$ cat src/rtl/data_pack_pkg.sv
// Shared definitions for the symbol packer and its unpack partner.
package data_pack_pkg;

  localparam int unsigned SYM_W  = 7;
  localparam int unsigned WORD_W = 32;
  // Largest fill after one symbol is 31 + 7 = 38 bits.
  localparam int unsigned ACC_W  = WORD_W + SYM_W - 1;
  localparam int unsigned CNT_W  = 6;

  typedef enum logic [1:0] {
    IDLE  = 2'd0,
    ACC   = 2'd1,
    FLUSH = 2'd2
  } state_t;

  // One output beat of the 32-bit link.
  typedef struct packed {
    logic [WORD_W-1:0] data;
    logic              sop;
    logic              eop;
  } word_t;

  // Fill count after one more symbol has been written.
  function automatic logic [CNT_W-1:0] fill_after(input logic [CNT_W-1:0] f);
    return f + CNT_W'(SYM_W);
  endfunction

endpackage

$ cat src/rtl/data_pack_out_reg.sv
// One-entry valid/ready holding register for a packed output word.
module stream_out_reg
  import data_pack_pkg::*;
(
  input  logic  clk,
  input  logic  rst,
  input  logic  load,
  input  word_t load_word,
  input  logic  take,
  output logic  valid,
  output word_t word,
  output logic  free_c
);

  // Entry can be refilled when empty or being drained this cycle.
  assign free_c = ~valid | take;

  // Hold the word until the link takes it; a load wins over a drain.
  always_ff @(posedge clk) begin
    if (rst) begin
      valid <= 1'b0;
      word  <= '0;
    end else if (load) begin
      valid <= 1'b1;
      word  <= load_word;
    end else if (take) begin
      valid <= 1'b0;
    end
  end

endmodule

$ cat src/rtl/data_pack.sv
// Packs a 7-bit symbol stream LSB-first into 32-bit words with sop/eop framing.
module data_pack
  import data_pack_pkg::*;
(
  input  logic              clk,
  input  logic              rst,
  output logic              ready_out,
  input  logic              valid_in,
  input  logic [SYM_W-1:0]  data_in,
  input  logic              sop_in,
  input  logic              eop_in,
  output logic              valid_out,
  output logic [WORD_W-1:0] data_out,
  output logic              sop_out,
  output logic              eop_out,
  input  logic              ready_in,
  output logic              sop_err
);

  state_t             state_q, state_d;
  logic [ACC_W-1:0]   acc_q, acc_d, acc_ins;
  logic [CNT_W-1:0]   fill_q, fill_d, fill_sum;
  logic               first_q, first_d;
  logic               err_d;
  logic               accept, pack, sop_w, free_c, load;
  word_t              load_word, word;

  // Symbol handshake; FLUSH blocks input while the residue is emitted.
  assign ready_out = (state_q != FLUSH) & free_c & ~rst;
  assign accept    = valid_in & ready_out;
  assign pack      = accept & ((state_q == ACC) | ((state_q == IDLE) & sop_in));

  // Accumulator with the incoming symbol dropped in at the current fill.
  assign acc_ins   = acc_q | (ACC_W'(data_in) << fill_q);
  assign fill_sum  = fill_after(fill_q);
  assign sop_w     = (state_q == IDLE) | first_q;

  // State, accumulator and sop-tracking registers.
  always_ff @(posedge clk) begin
    if (rst) begin
      state_q <= IDLE;
      acc_q   <= '0;
      fill_q  <= '0;
      first_q <= 1'b0;
      sop_err <= 1'b0;
    end else begin
      state_q <= state_d;
      acc_q   <= acc_d;
      fill_q  <= fill_d;
      first_q <= first_d;
      sop_err <= err_d;
    end
  end

  // Next-state, accumulator update and word generation.
  always_comb begin
    state_d   = state_q;
    acc_d     = acc_q;
    fill_d    = fill_q;
    first_d   = first_q;
    err_d     = 1'b0;
    load      = 1'b0;
    load_word = '0;

    case (state_q)
      IDLE: begin
        if (accept && !sop_in) begin
          err_d = 1'b1;
        end
      end
      ACC: begin
      end
      FLUSH: begin
        if (free_c) begin
          load           = 1'b1;
          load_word.data = acc_q[WORD_W-1:0];
          load_word.sop  = first_q;
          load_word.eop  = 1'b1;
          acc_d          = '0;
          fill_d         = '0;
          first_d        = 1'b0;
          state_d        = IDLE;
        end
      end
      default: begin
        state_d = IDLE;
      end
    endcase

    if (pack) begin
      load_word.data = acc_ins[WORD_W-1:0];
      load_word.sop  = sop_w;
      if (eop_in && (fill_sum <= CNT_W'(WORD_W))) begin
        // Packet ends inside this word: bits above the fill are already zero.
        load          = 1'b1;
        load_word.eop = 1'b1;
        acc_d         = '0;
        fill_d        = '0;
        first_d       = 1'b0;
        state_d       = IDLE;
      end else if (fill_sum >= CNT_W'(WORD_W)) begin
        // Full word out; any residue stays in the low bits.
        load          = 1'b1;
        load_word.eop = 1'b0;
        acc_d         = acc_ins >> WORD_W;
        fill_d        = fill_sum - CNT_W'(WORD_W);
        first_d       = 1'b0;
        state_d       = eop_in ? FLUSH : ACC;
      end else begin
        acc_d   = acc_ins;
        fill_d  = fill_sum;
        first_d = sop_w;
        state_d = ACC;
      end
    end
  end

  stream_out_reg u_out (
    .clk       (clk),
    .rst       (rst),
    .load      (load),
    .load_word (load_word),
    .take      (ready_in),
    .valid     (valid_out),
    .word      (word),
    .free_c    (free_c)
  );

  assign data_out = word.data;
  assign sop_out  = word.sop;
  assign eop_out  = word.eop;

endmodule

$ cat config.mk
export PLATFORM = ihp-sg13g2
export DESIGN_NAME = data_pack
export DESIGN_NICKNAME = d
export VERILOG_FILES = /design/src/rtl/data_pack_pkg.sv /design/src/rtl/data_pack_out_reg.sv /design/src/rtl/data_pack.sv
export SDC_FILE = /design/constraint.sdc
export NUM_CORES = 1
export LEC_CHECK = 0
export ABC_AREA = 1
export BUFFER_PORTS_ARGS = -buffer_cell sg13g2_buf_2
export CORE_ASPECT_RATIO = 1.25
export CORE_MARGIN = 20
export CORE_UTILIZATION = 55
export DETAILED_ROUTE_END_ITERATION = 10
export PLACE_DENSITY = 0.78
export SYNTH_ARGS = -nofsm -noshare
export SYNTH_HDL_FRONTEND = slang
export SYNTH_SLANG_ARGS = --single-unit
$ cat constraint.sdc
create_clock -name clk -period 1.7 [get_ports clk]
set_input_delay 0.425 -clock clk [delete_from_list [all_inputs] [get_ports clk]]
set_output_delay 0.425 -clock clk [all_outputs]
set_load 0.005 [all_outputs]
# Word level (Yosys, flattened, before mapping)
# Index checks and enable logic that the tools add are counted.
[totals] reg_bits=83 latch_bits=0 mem_bits_rw=0 rom_bits=0 in_bits=13 out_inout_bits=37 wordCells=76 memories=0
[op_classes] n_addsub=2 multipliers=0 n_div=0 magnitude_cmp=2 eq_ne=5 n_shift=1 muxes=34 n_bitwise=12 n_reduce_logical=11
[ops] cell="38-bit 2-to-1 mux" n=5
[ops] cell="34-bit 2-to-1 mux" n=3
[ops] cell="38-bit OR" n=1
[ops] cell="7-bit by 6-bit left shift with 38-bit output" n=1
[ops] cell="6-bit 2-to-1 mux" n=5
[ops] cell="1-bit 2-to-1 mux" n=15
[ops] cell="2-bit 2-to-1 mux" n=5
[ops] cell="6-bit by 3-bit adder with 6-bit output, second input constant" n=1
[ops] cell="6-bit >= comparator, second input constant" n=1
[ops] cell="6-bit <= comparator, second input constant" n=1
[ops] cell="2-bit nonzero test" n=3
[ops] cell="6-bit subtractor, second input constant" n=1
[ops] cell="1-bit AND" n=5
[ops] cell="2-bit one-hot mux with 2 select lines" n=1
[ops] cell="2-bit AND reduction" n=2
[ops] cell="2-bit OR reduction" n=2
[ops] cell="3-bit != test, second input constant" n=1
[ops] cell="1-bit inverter" n=3
[ops] cell="1-bit OR" n=3
[ops] cell="2-bit by 1-bit == test with 1-bit output, second input constant" n=1
[ops] cell="2-bit == test, second input constant" n=1
[ops] cell="1-bit logical AND" n=2
[ops] cell="2-bit zero test" n=1
[ops] cell="2-bit by 1-bit != test with 1-bit output, second input constant" n=1
[ops] cell="2 further kinds" n=2

# Logic depth before layout (Yosys ltp)
# Gate-level depths: netlist of run 1.
[depth] ltp_word=8 depth_mapped=14 depth_no_buf=12

# Cells and area by module
# From an unflattened synthesis of run 1, not the netlist that was laid out.
[unflattened] hier_cells=643 hier_area_um2=9274.0
[modules_own_cells] mod="data_pack" n_inst=1 cells_each=490 area_per_inst_um2=5982.7 seq_area_each_um2=2302.5
[modules_own_cells] mod="stream_out_reg" n_inst=1 cells_each=153 area_per_inst_um2=3291.3 seq_area_each_um2=1714.6

# Worst setup path before layout of run 1
# OpenSTA, ideal clock, no wires.
[synth_timing] path_kind="input to register" start="input port rst" end="register acc_q[29]" setup_time_ps=122 t_arrival_ps=1281 required_ps=1578 slack_ps=297 stages=11 path_buffers=3 cell_sequence="buf_4 nor4_2 nand2_2 inv_2 nand2_2 nand2_2 nor2_2 buf_8 inv_4 buf_16 a21oi_2"
[synth_between] elab_chain_len=6 word_cells_on_any_way=8 classes_between="1 x mux; 4 x bitwise; 3 x reduce/logical"
[synth_lines] element="start, declared" line="data_pack.sv:6" text="input logic rst,"
[synth_lines] element="1-bit inverter" line="data_pack.sv:29" text="assign ready_out = (state_q != FLUSH) & free_c & ~rst;"
[synth_lines] element="1-bit AND" line="data_pack.sv:29"
[synth_lines] element="1-bit AND" line="data_pack.sv:30" text="assign accept = valid_in & ready_out;"
[synth_lines] element="1-bit AND" line="data_pack.sv:31" text="assign pack = accept & ((state_q == ACC) | ((state_q == IDLE) & sop_in));"
[synth_lines] element="2-bit nonzero test (no source line)"
[synth_lines] element="2-bit AND reduction (no source line)"
[synth_lines] element="end signal, assigned" line="data_pack.sv:42" text="acc_q <= '0;"
[synth_lines] element="end signal, assigned" line="data_pack.sv:48" text="acc_q <= acc_d;"
[synth_lines] element="end, declared" line="data_pack.sv:21" text="logic [ACC_W-1:0] acc_q, acc_d, acc_ins;"
# Several ways; a longest one is shown, not always the timed one.
# A chain may end at the register's enable or synchronous reset.

# Final worst setup path of run 1
[layout_timing] start="register fill_q[1]" end="register u_out.word[28] (netlist name)"
[layout_between] elab_chain_len=5 word_cells_on_any_way=10 classes_between="1 x add/sub; 2 x order compare; 1 x shift; 4 x mux; 1 x bitwise; 1 x reduce/logical"
[layout_lines] element="start, declared" line="data_pack.sv:22" text="logic [CNT_W-1:0] fill_q, fill_d, fill_sum;"
[layout_lines] element="start signal, assigned" line="data_pack.sv:49" text="fill_q <= fill_d;"
[layout_lines] element="6-bit by 3-bit adder with 6-bit output" line="data_pack_pkg.sv:25" text="return f + CNT_W'(SYM_W);"
[layout_lines] element="6-bit >= comparator / 6-bit <= comparator (equally long branches)" line="data_pack.sv:101, data_pack.sv:93"
[layout_lines] element="1-bit 2-to-1 mux / 1-bit logical AND (equally long branches)" line="data_pack.sv:101, data_pack.sv:93"
[layout_lines] element="1-bit 2-to-1 mux" line="data_pack.sv:93" text="if (eop_in && (fill_sum <= CNT_W'(WORD_W))) begin"
[layout_lines] element="1-bit 2-to-1 mux" line="data_pack.sv:90" text="if (pack) begin"
# Several ways; a longest one is shown, not always the timed one.

==> results of run 1 <==
## report_power, final
part,internal [mW],switching [mW]
clock network,0.734,0.552
registers,2.66,0.0153
logic,0.0857,0.183
## sequential cells by signal (all words and copies together) (netlist names)
name / count
state_q: 2
acc_q: 38
u_out.valid: 1
sop_err: 1
u_out.word: 34
first_q: 1
fill_q: 5
## layer usage
layer   routed length (um)  vias to the layer above  track usage, %  share of wire, %
Metal5                  16                        -               0             0.091
Metal4                1110                        3           0.363               6.3
Metal2                9640                     1936            25.6                55
Metal1                   -                     2232               -                 -
Metal3                6850                      174            12.8                39
## cell families after synthesis
| family | after synthesis | synth area share [%] |
|---|---|---|
| simple gates | 260 | 25.8 |
| flops | 82 | 48.4 |
| compound gates | 143 | 16.3 |
| buf+inv | 92 | 9.46 |
| other cells | 1 | 0.0874 |
## Yosys cell counts (all sizes together)
| master | instances |
|---|---|
| nand2 | 111 |
| dfrbpq | 82 |
| a21oi | 67 |
| o21ai | 64 |
| nor2 | 63 |
| inv | 55 |
| nand3 | 46 |
| buf | 37 |
| nor3 | 13 |
| nor2b | 12 |
| a22oi | 8 |
| nand2b | 5 |
| a21o | 4 |
| nand3b | 4 |
| and2 | 3 |
| nor4 | 2 |
| nand4 | 1 |
| tiehi | 1 |
## per-stage QoR
stage               utilization, %  hold slack [ps]  setup slack (ps)  power (mW)
finish                        67.5              223               220        4.23
global route                  67.5              197              92.0        4.37
CTS                           67.5              204               252        4.24
detailed placement            64.3              287              49.4        2.97
global placement              64.3              286              75.0        2.96
floorplan                        -              262               297        2.88
## final cells by class
cell class	instances	share of cell area [%]
repair buffers	105	9.08
flip-flops and latches	82	41.1
tie cells	82	6.09
multi-input cells	403	35.7
clock buffers	17	4.01
clock inverters	14	0.780
inverters	55	3.19
## worst min-delay path by stage
| stage | from | end | cells after the start |
|---|---|---|---|
| 2_1_floorplan | acc_q[36] | acc_q[36] | 2 |
| 3_3_place_gp | acc_q[37] | acc_q[37] | 2 |
| 3_5_place_dp | acc_q[37] | acc_q[37] | 2 |
| 4_1_cts | sop_in | sop_err | 2 |
| 5_1_grt | sop_in | sop_err | 2 |
| 6_report | sop_in | sop_err | 2 |
==> flow_metrics.env, run 1 <==
export IMPL_ys_seq_area_share_pct=48.4
export IMPL_yosys_area_top_type_share_pct=48.4
export IMPL_crit_family="buffers and inverters"
export IMPL_crit_end="u_out.word[28]"
export IMPL_crit_cells=9
export IMPL_maxCapViolations=0
export IMPL_status="finished with violations"
export IMPL_synthToLayoutAreaGrowth_pct=17.7
export IMPL_cts_sinks=82
export IMPL_worstSetupStartpointType="register"
export IMPL_via_per_inst=5.73
export IMPL_layoutNonFillerInstCount=758
export IMPL_num_io_pins=50
export IMPL_postSynthAreaPerCell_um2=14.4
export IMPL_hold_buffers=0
export IMPL_violations="fanout limit"
export IMPL_slew_viol_final=0
export IMPL_rsz0062_at_grt="false"
export IMPL_layout_common_cells="nand2_1, dfrbpq_1, tiehi"
export IMPL_multi_input_comb_area_mm2=0.00349
export IMPL_die_w_um=150
export IMPL_leakage_nw=336
export IMPL_critPathMaxFanout=8
export IMPL_path_cells="buf_1, inv_1, nand3_1, nand2_1, nor2_1, a21oi_1, o21ai_1, inv_1, a21oi_1"
export IMPL_seq_area_mm2=0.00402
export IMPL_max_freq_ghz=0.676
export IMPL_cts_root_buf="buf_4"
export IMPL_wl_um=17600
export IMPL_die_height_um=177
export IMPL_antenna_found_initial=0
export IMPL_cp_arrival_ps=1690
export IMPL_core_area_mm2=0.0145
export IMPL_min_period_over_period_pct=87.0
export IMPL_postCtsSetupBuffers=0
export IMPL_yosysWarnings=1
export IMPL_antenna_cells=0
export IMPL_final_hold_violation_count=0
export IMPL_reg2reg_slack_ps=220
export IMPL_synth_top_area_cell="dfrbpq_1"
export IMPL_grt_pass1_wl_um=27800
export IMPL_dieArea_mm2=0.0266
export IMPL_routabilityCongestion=0.477
export IMPL_fanout_violations=1
export IMPL_irDropWorstVdd_mv=10.4
export IMPL_fin_area_mm2=0.00977
export IMPL_cp_slowest_cell="dfrbpq_1"
export IMPL_worstMarginPinSlew_ps=228
export IMPL_synth_seq_cells=82
export IMPL_cts_tree="built"
export IMPL_syn_inst=578
export IMPL_drive_gt1_share_pct=13.3
export IMPL_drc_errors=0
export IMPL_ys_top_cells_by_area="dfrbpq_1, nand2_1, o21ai_1"
export IMPL_start_util_pct=57.3
export IMPL_h_tree_depth=4
export IMPL_cts_resized=0
export IMPL_finalSetupViolations=0
export IMPL_grt_max_degree=17
export IMPL_reg2regPathDepth=9
export IMPL_max_slew_margin_pct=90.9
export IMPL_track_usage_pct=9.32
export IMPL_clock_path_buffers=2
export IMPL_cts_clk_slew_worst_paths_ps=40
export IMPL_end_kind="register"
export IMPL_numPortBuffers=49
export IMPL_fin_crit_ps=1480
export IMPL_place_area_mm2=0.00930
export IMPL_setup_tns_ps=0
export IMPL_path_class="register to register"
export IMPL_dp_cells=727
export IMPL_drt_first_pass_iters=5
export IMPL_nets=759
export IMPL_synth_cell_type_count=28
export IMPL_layout_commonest_cell="nand2_1"
export IMPL_fill_cells=757
export IMPL_grt_pass1_vias=4169
export IMPL_cts_buffers=17
export IMPL_dp_hpwl_um=14000
export IMPL_ant_nets=0
export IMPL_overflow=0
export IMPL_skew_ps=5.17
export IMPL_worstReg2RegStart="fill_q[1]"
export IMPL_rows=35
export IMPL_synthesis_area_mm2=0.00830
export IMPL_clkLatencyLatePin_ps=330
export IMPL_r2r_end="u_out.word[28]"
export IMPL_cp_required_ps=1910
export IMPL_startpoint="fill_q[1]"
export IMPL_powerDensity_mw_per_mm2=433
export IMPL_wl_per_cell_um=23.2
export IMPL_drtIter0Drc=324
export IMPL_hp_class="input pin to register"
export IMPL_critPathBufInv=3
export IMPL_critPathMaxStageDelay_ps=250
export IMPL_taps=0
export IMPL_dr_total_vias=4345
(Power assumes the default switching activity.)
==> inputs of run 2 (changes only) <==
--- a/config.mk
+++ b/config.mk
@@ -9,9 +9,10 @@
 export BUFFER_PORTS_ARGS = -buffer_cell sg13g2_buf_2
 export CORE_ASPECT_RATIO = 1.25
 export CORE_MARGIN = 20
-export CORE_UTILIZATION = 55
+export CORE_UTILIZATION = 59
+export CTS_CLUSTER_DIAMETER = 80
 export DETAILED_ROUTE_END_ITERATION = 10
-export PLACE_DENSITY = 0.78
+export PLACE_DENSITY = 0.83
 export SYNTH_ARGS = -nofsm -noshare
 export SYNTH_HDL_FRONTEND = slang
 export SYNTH_SLANG_ARGS = --single-unit
==> run 2 against run 1 <==
Compared with the run above:
- the flow still finishes with violations (fanout limit)
- routed wire length down 5.2%
- flip-flop and latch count did not move
- sequential power about the same
- register-to-register slack is essentially flat
- sequential share of layout area is 0.076 points higher
- final area is 0.19% lower
- first-iteration DRC count decreased by 11%
- cell count fell by 0.13%
- via count increased by 0.85%
- combinational power is 2% lower
- worst hold slack gained 5.8 ps
==> flow_metrics.env, run 2 (same netlist as run 1, synthesis figures left out) <==
export IMPL_status="finished with violations"
export IMPL_violations="fanout limit"
export IMPL_rows=34
export IMPL_leakage_nw=281
export IMPL_grt_max_degree=17
export IMPL_critPathMaxStageDelay_ps=230
export IMPL_via_per_inst=5.79
export IMPL_fanout_violations=1
export IMPL_postCtsSetupBuffers=0
export IMPL_critPathBufInv=3
export IMPL_finalSetupViolations=0
export IMPL_fin_crit_ps=1480
export IMPL_fill_cells=681
export IMPL_ant_nets=0
export IMPL_r2r_end="acc_q[32]"
export IMPL_routabilityCongestion=0.497
export IMPL_dr_total_vias=4382
export IMPL_die_height_um=173
export IMPL_fin_total_pwr_mw=4.19
export IMPL_whs_path_depth=2
export IMPL_drtIter0Drc=289
export IMPL_path_class="register to register"
export IMPL_end_kind="register"
export IMPL_drt_first_pass_iters=5
export IMPL_metal2_usage_pct=27.0
export IMPL_taps=0
export IMPL_numPortBuffers=49
export IMPL_cts_sinks=82
export IMPL_num_io_pins=50
export IMPL_reg2reg_slack_ps=220
export IMPL_maxCapViolations=0
export IMPL_holdPathEnd="sop_err"
export IMPL_reg2regPathDepth=11
export IMPL_grt_pass1_vias=4288
export IMPL_grt_pass1_wl_um=27100
export IMPL_critPathMaxFanout=8
export IMPL_worstMarginPinSlew_ps=238
export IMPL_dp_hpwl_um=13500
export IMPL_largest_reg_flops=38
export IMPL_h_tree_depth=4
export IMPL_metal4_usage_pct=0.321
export IMPL_irDropWorstVdd_mv=5.08
export IMPL_path_cells="nor2_2, inv_2, nor2_2, nor2_2, nand2_2, nand2_2, nor2_1, buf_1, buf_1, nor2_1, nor3_1"
export IMPL_busiest_layer="Metal2"
export IMPL_max_freq_ghz=0.676
export IMPL_cp_slowest_cell="dfrbpq_1"
export IMPL_cts_buffers=17
export IMPL_layout_common_cells="nand2_1, dfrbpq_1, tiehi"
export IMPL_final_hold_violation_count=0
export IMPL_cp_arrival_ps=1680
export IMPL_top_register="acc_q"
export IMPL_crit_family="simple AND/OR/NAND/NOR gates"
export IMPL_layout_commonest_cell="nand2_1"
export IMPL_cp_required_ps=1900
export IMPL_core_area_mm2=0.0136
export IMPL_grt_use_metal3_pct=12.7
export IMPL_cts_root_buf="buf_4"
export IMPL_drive_gt1_share_pct=13.3
export IMPL_fin_util_pct=71.9
export IMPL_clock_path_buffers=2
export IMPL_hp_start="sop_in"
export IMPL_antenna_found_initial=0
export IMPL_wl_um=16700
export IMPL_antenna_cells=0
export IMPL_layoutNonFillerInstCount=757
export IMPL_worstReg2RegStart="fill_q[1]"
export IMPL_track_usage_pct=9.48
export IMPL_hold_buffers=0
export IMPL_slew_viol_final=0
export IMPL_holdWs_ps=228
export IMPL_wl_per_cell_um=22.1
export IMPL_overflow=0
export IMPL_powerDensity_mw_per_mm2=429
export IMPL_cp_common_cell="nor2_2"
export IMPL_die_w_um=146
export IMPL_nets=758
export IMPL_setup_tns_ps=0
export IMPL_skew_ps=2.60
export IMPL_start_util_pct=61.2
export IMPL_reg_largest_list="acc_q (38), u_out.word (34), fill_q (5)"
export IMPL_hp_class="input pin to register"
export IMPL_cts_resized=0
export IMPL_drc_errors=0
export IMPL_synthToLayoutAreaGrowth_pct=17.5
export IMPL_dieArea_mm2=0.0252
export IMPL_clkLatencyLatePin_ps=340
export IMPL_min_period_over_period_pct=87.1
export IMPL_worstSetupStartpointType="register"
export IMPL_cts_tree="built"
export IMPL_dp_cells=726
export IMPL_rsz0062_at_grt="false"
export IMPL_max_slew_margin_pct=90.5
export IMPL_cts_clk_slew_worst_paths_ps=40
[run 2: cell types whose count changed in the layout (fill, tap and decap cells not counted), sizes merged]
cell	change
buf	-1
[run 2: per-stage QoR]
step | instance area, um^2 | setup slack, ps
after floorplan | 8890 | 297
after global placement | 9290 | 79.1
after detailed placement | 9290 | 23.4
after CTS | 9750 | 232
after global routing | 9750 | 59.9
final | 9750 | 220
[run 2: final cells by class]
| class | count | area, um^2 | share of cell area [%] |
|---|---|---|---|
| flip-flops and latches | 82 | 4020 | 41.2 |
| multi-input cells | 403 | 3490 | 35.8 |
| repair buffers | 104 | 869 | 8.91 |
| tie cells | 82 | 595 | 6.10 |
| clock buffers | 17 | 392 | 4.02 |
| inverters | 55 | 312 | 3.20 |
| clock inverters | 14 | 76.2 | 0.781 |
[run 2: metal layers]
| layer | up-vias | routed length [um] |
|---|---|---|
| Metal1 | 2228 | - |
| Metal2 | 1972 | 9060 |
| Metal3 | 177 | 6470 |
| Metal4 | 5 | 1140 |
| Metal5 | - | 24 |
[run 2: how the worst max path moves through the flow]
stage	startpoint	end	slack, ps	cells after the start
final	fill_q[1]	acc_q[32]	220	11
after global routing	fill_q[1]	acc_q[12]	60	11
after CTS	fill_q[1]	acc_q[32]	230	11
after detailed placement	ready_in	u_out.word[32]	20	10
after global placement	ready_in	u_out.word[32]	80	10
after floorplan	rst	acc_q[29]	300	11
[run 2: where the power goes]
group / internal, mW / switching [mW] / total [mW]
clock network: 0.735 / 0.518 / 1.25
logic: 0.0829 / 0.180 / 0.263
registers: 2.66 / 0.0146 / 2.67
[run 2: worst reg2reg max path, delay by kind of cell, from the launching register on]
family                 cells  stage delay (ps)
and+or+nand+nor            8              680
buffers and inverters      3              450
DFF                        1              230
==> inputs of run 3 (changes only) <==
--- a/config.mk
+++ b/config.mk
@@ -7,12 +7,14 @@
 export LEC_CHECK = 0
 export ABC_AREA = 1
 export BUFFER_PORTS_ARGS = -buffer_cell sg13g2_buf_2
+export CELL_PAD_IN_SITES_DETAIL_PLACEMENT = 1
+export CELL_PAD_IN_SITES_GLOBAL_PLACEMENT = 1
 export CORE_ASPECT_RATIO = 1.25
 export CORE_MARGIN = 20
-export CORE_UTILIZATION = 59
+export CORE_UTILIZATION = 46
 export CTS_CLUSTER_DIAMETER = 80
 export DETAILED_ROUTE_END_ITERATION = 10
-export PLACE_DENSITY = 0.83
+export PLACE_DENSITY = 0.82
 export SYNTH_ARGS = -nofsm -noshare
 export SYNTH_HDL_FRONTEND = slang
 export SYNTH_SLANG_ARGS = --single-unit
==> run 3 against run 2 <==
Compared with the run above:
- the run still ends with fanout limit unresolved
- largest cell class unchanged
- combinational power increased by 7.6%
- fmax is 2.1% higher
- global-route usage down 0.34 points
- sequential power hardly changed
- critical path type unchanged
- power up 21%
- cell count increased by 0.92%
==> flow_metrics.env, run 3 (same netlist as run 1, synthesis figures left out) <==
export IMPL_max_freq_ghz=0.690
export IMPL_dp_hpwl_um=15800
export IMPL_intPower_mw=4.19
export IMPL_top_register="acc_q"
export IMPL_violations="fanout limit"
export IMPL_clkLatencyLatePin_ps=300
export IMPL_wl_um=20100
export IMPL_swShare_pct=17.3
export IMPL_pwr_share_clk_pct=41.5
export IMPL_power_frac_comb_pct=5.6
export IMPL_dieArea_mm2=0.0305
export IMPL_maxCapViolations=0
export IMPL_irDropWorstVdd_mv=7.86
export IMPL_min_period_over_period_pct=85.3
export IMPL_largest_reg_flops=38
export IMPL_die_w_um=160
export IMPL_layout_commonest_cell="nand2_1"
export IMPL_critPathBufInv=2
export IMPL_die_height_um=190
export IMPL_cts_buffers=17
export IMPL_drtIter0Drc=227
export IMPL_critPathMaxStageDelay_ps=240
export IMPL_finalSetupViolations=0
export IMPL_path_cells="buf_1, nand2_1, nand3_1, nand3_1, nand2_1, inv_1, nand2_1, nand2_1, nor2_1, nand2_1, a21oi_2"
export IMPL_fin_total_pwr_mw=5.06
export IMPL_antenna_found_initial=0
export IMPL_dp_cells=733
export IMPL_cp_required_ps=1870
export IMPL_wl_per_cell_um=26.4
export IMPL_fanout_violations=1
export IMPL_skew_ps=10.6
export IMPL_hold_buffers=0
export IMPL_hp_class="input pin to register"
export IMPL_cts_sinks=82
export IMPL_track_usage_pct=9.14
export IMPL_start_util_pct=46.9
export IMPL_cts_tree="built"
export IMPL_cts_root_buf="buf_8"
export IMPL_critPathMaxFanout=8
export IMPL_nets=765
export IMPL_slew_viol_final=0
export IMPL_dr_total_vias=4376
export IMPL_grt_pass1_vias=4531
export IMPL_crit_family="simple AND/OR/NAND/NOR gates"
export IMPL_fin_crit_ps=1450
export IMPL_cts_clk_slew_worst_paths_ps=30
export IMPL_via_per_inst=5.73
export IMPL_rows=39
export IMPL_grt_max_degree=17
export IMPL_overflow=0
export IMPL_drt_first_pass_iters=4
export IMPL_worstSetupStartpointType="register"
export IMPL_status="finished with violations"
export IMPL_powerDensity_mw_per_mm2=496
export IMPL_power_switching_mw=0.875
export IMPL_core_area_mm2=0.0177
export IMPL_layoutNonFillerInstCount=764
export IMPL_reg_largest_list="acc_q (38), u_out.word (34), fill_q (5)"
export IMPL_layout_common_cells="nand2_1, dfrbpq_1, tiehi"
export IMPL_leakage_nw=438
export IMPL_drc_errors=0
export IMPL_rsz0062_at_grt="false"
export IMPL_taps=0
export IMPL_setup_tns_ps=0
export IMPL_final_hold_violation_count=0
export IMPL_synthToLayoutAreaGrowth_pct=22.9
export IMPL_path_class="register to register"
export IMPL_postCtsSetupBuffers=0
export IMPL_cts_resized=0
export IMPL_drive_gt1_share_pct=13.9
export IMPL_fill_cells=1268
export IMPL_cp_slowest_cell="dfrbpq_1"
export IMPL_p_seq_share_pct=52.9
export IMPL_antenna_cells=0
export IMPL_max_slew_margin_pct=90.2
export IMPL_cp_arrival_ps=1620
export IMPL_ant_nets=0
export IMPL_clock_path_buffers=2
export IMPL_cp_common_cell="nand2_1"
export IMPL_numPortBuffers=49
export IMPL_grt_pass1_wl_um=31300
export IMPL_worstMarginPinSlew_ps=246
export IMPL_end_kind="register"
export IMPL_num_io_pins=50
export IMPL_routabilityCongestion=0.487
export IMPL_h_tree_depth=4
run 3: cell count changes in the layout (fill, tap and decap cells not counted):
cell / delta
buf_16: +16
buf_2: +2
buf_1: +2
buf_8: -13
run 3: per-layer routing:
metal | track usage, % | wire (um) | vias up
Metal5 | 0 | 19 | -
Metal4 | 0.523 | 903 | 2
Metal3 | 12.5 | 7860 | 103
Metal2 | 25.2 | 11400 | 2026
Metal1 | - | - | 2245
run 3: worst register-to-register path: cells and delay by family, from the launching register on:
family                 cells  stage delay, ps
AOI/OAI and AO/OA          1              80
DFF                        1             240
buffers and inverters      2             250
and+or+nand+nor            8             740
run 3: layout make-up:
cell class                 count  area (um^2)  area share (%)
tie                           82          595            5.83
inverter                      55          312            3.06
timing repair buffer         111          963            9.44
multi-input combinational    403         3490            34.2
sequential                    82         4020            39.4
clock buffer                  17          749            7.34
clock inverter                14         76.2           0.747
run 3: through the flow:
step	worst slack [ps]	util [%]	hold WS, ps	area, um^2
CTS	257	57.7	257	10200
finish	250	57.7	271	10200
global route	101	57.7	240	10200
floorplan	297	-	262	8890
detailed placement	22.3	53.0	298	9380
global placement	50.9	53.0	281	9380
run 3: power groups by stage:
stage	clock (mW)	combinational [mW]	sequential, mW
after global routing	2.22	0.317	2.68
after CTS	2.13	0.281	2.68
after floorplan	0	0.182	2.70
final	2.10	0.283	2.68
after detailed placement	0	0.275	2.70
after global placement	0	0.269	2.70
run 3: final timing paths:
check	endpoint	startpoint	cells after the start	slack [ps]
worst max register to register	acc_q[13]	fill_q[0]	11	250
worst min register to register	acc_q[37]	acc_q[37]	2	300
worst max-delay path	acc_q[13]	fill_q[0]	11	250
worst min-delay path	sop_err	sop_in	2	270
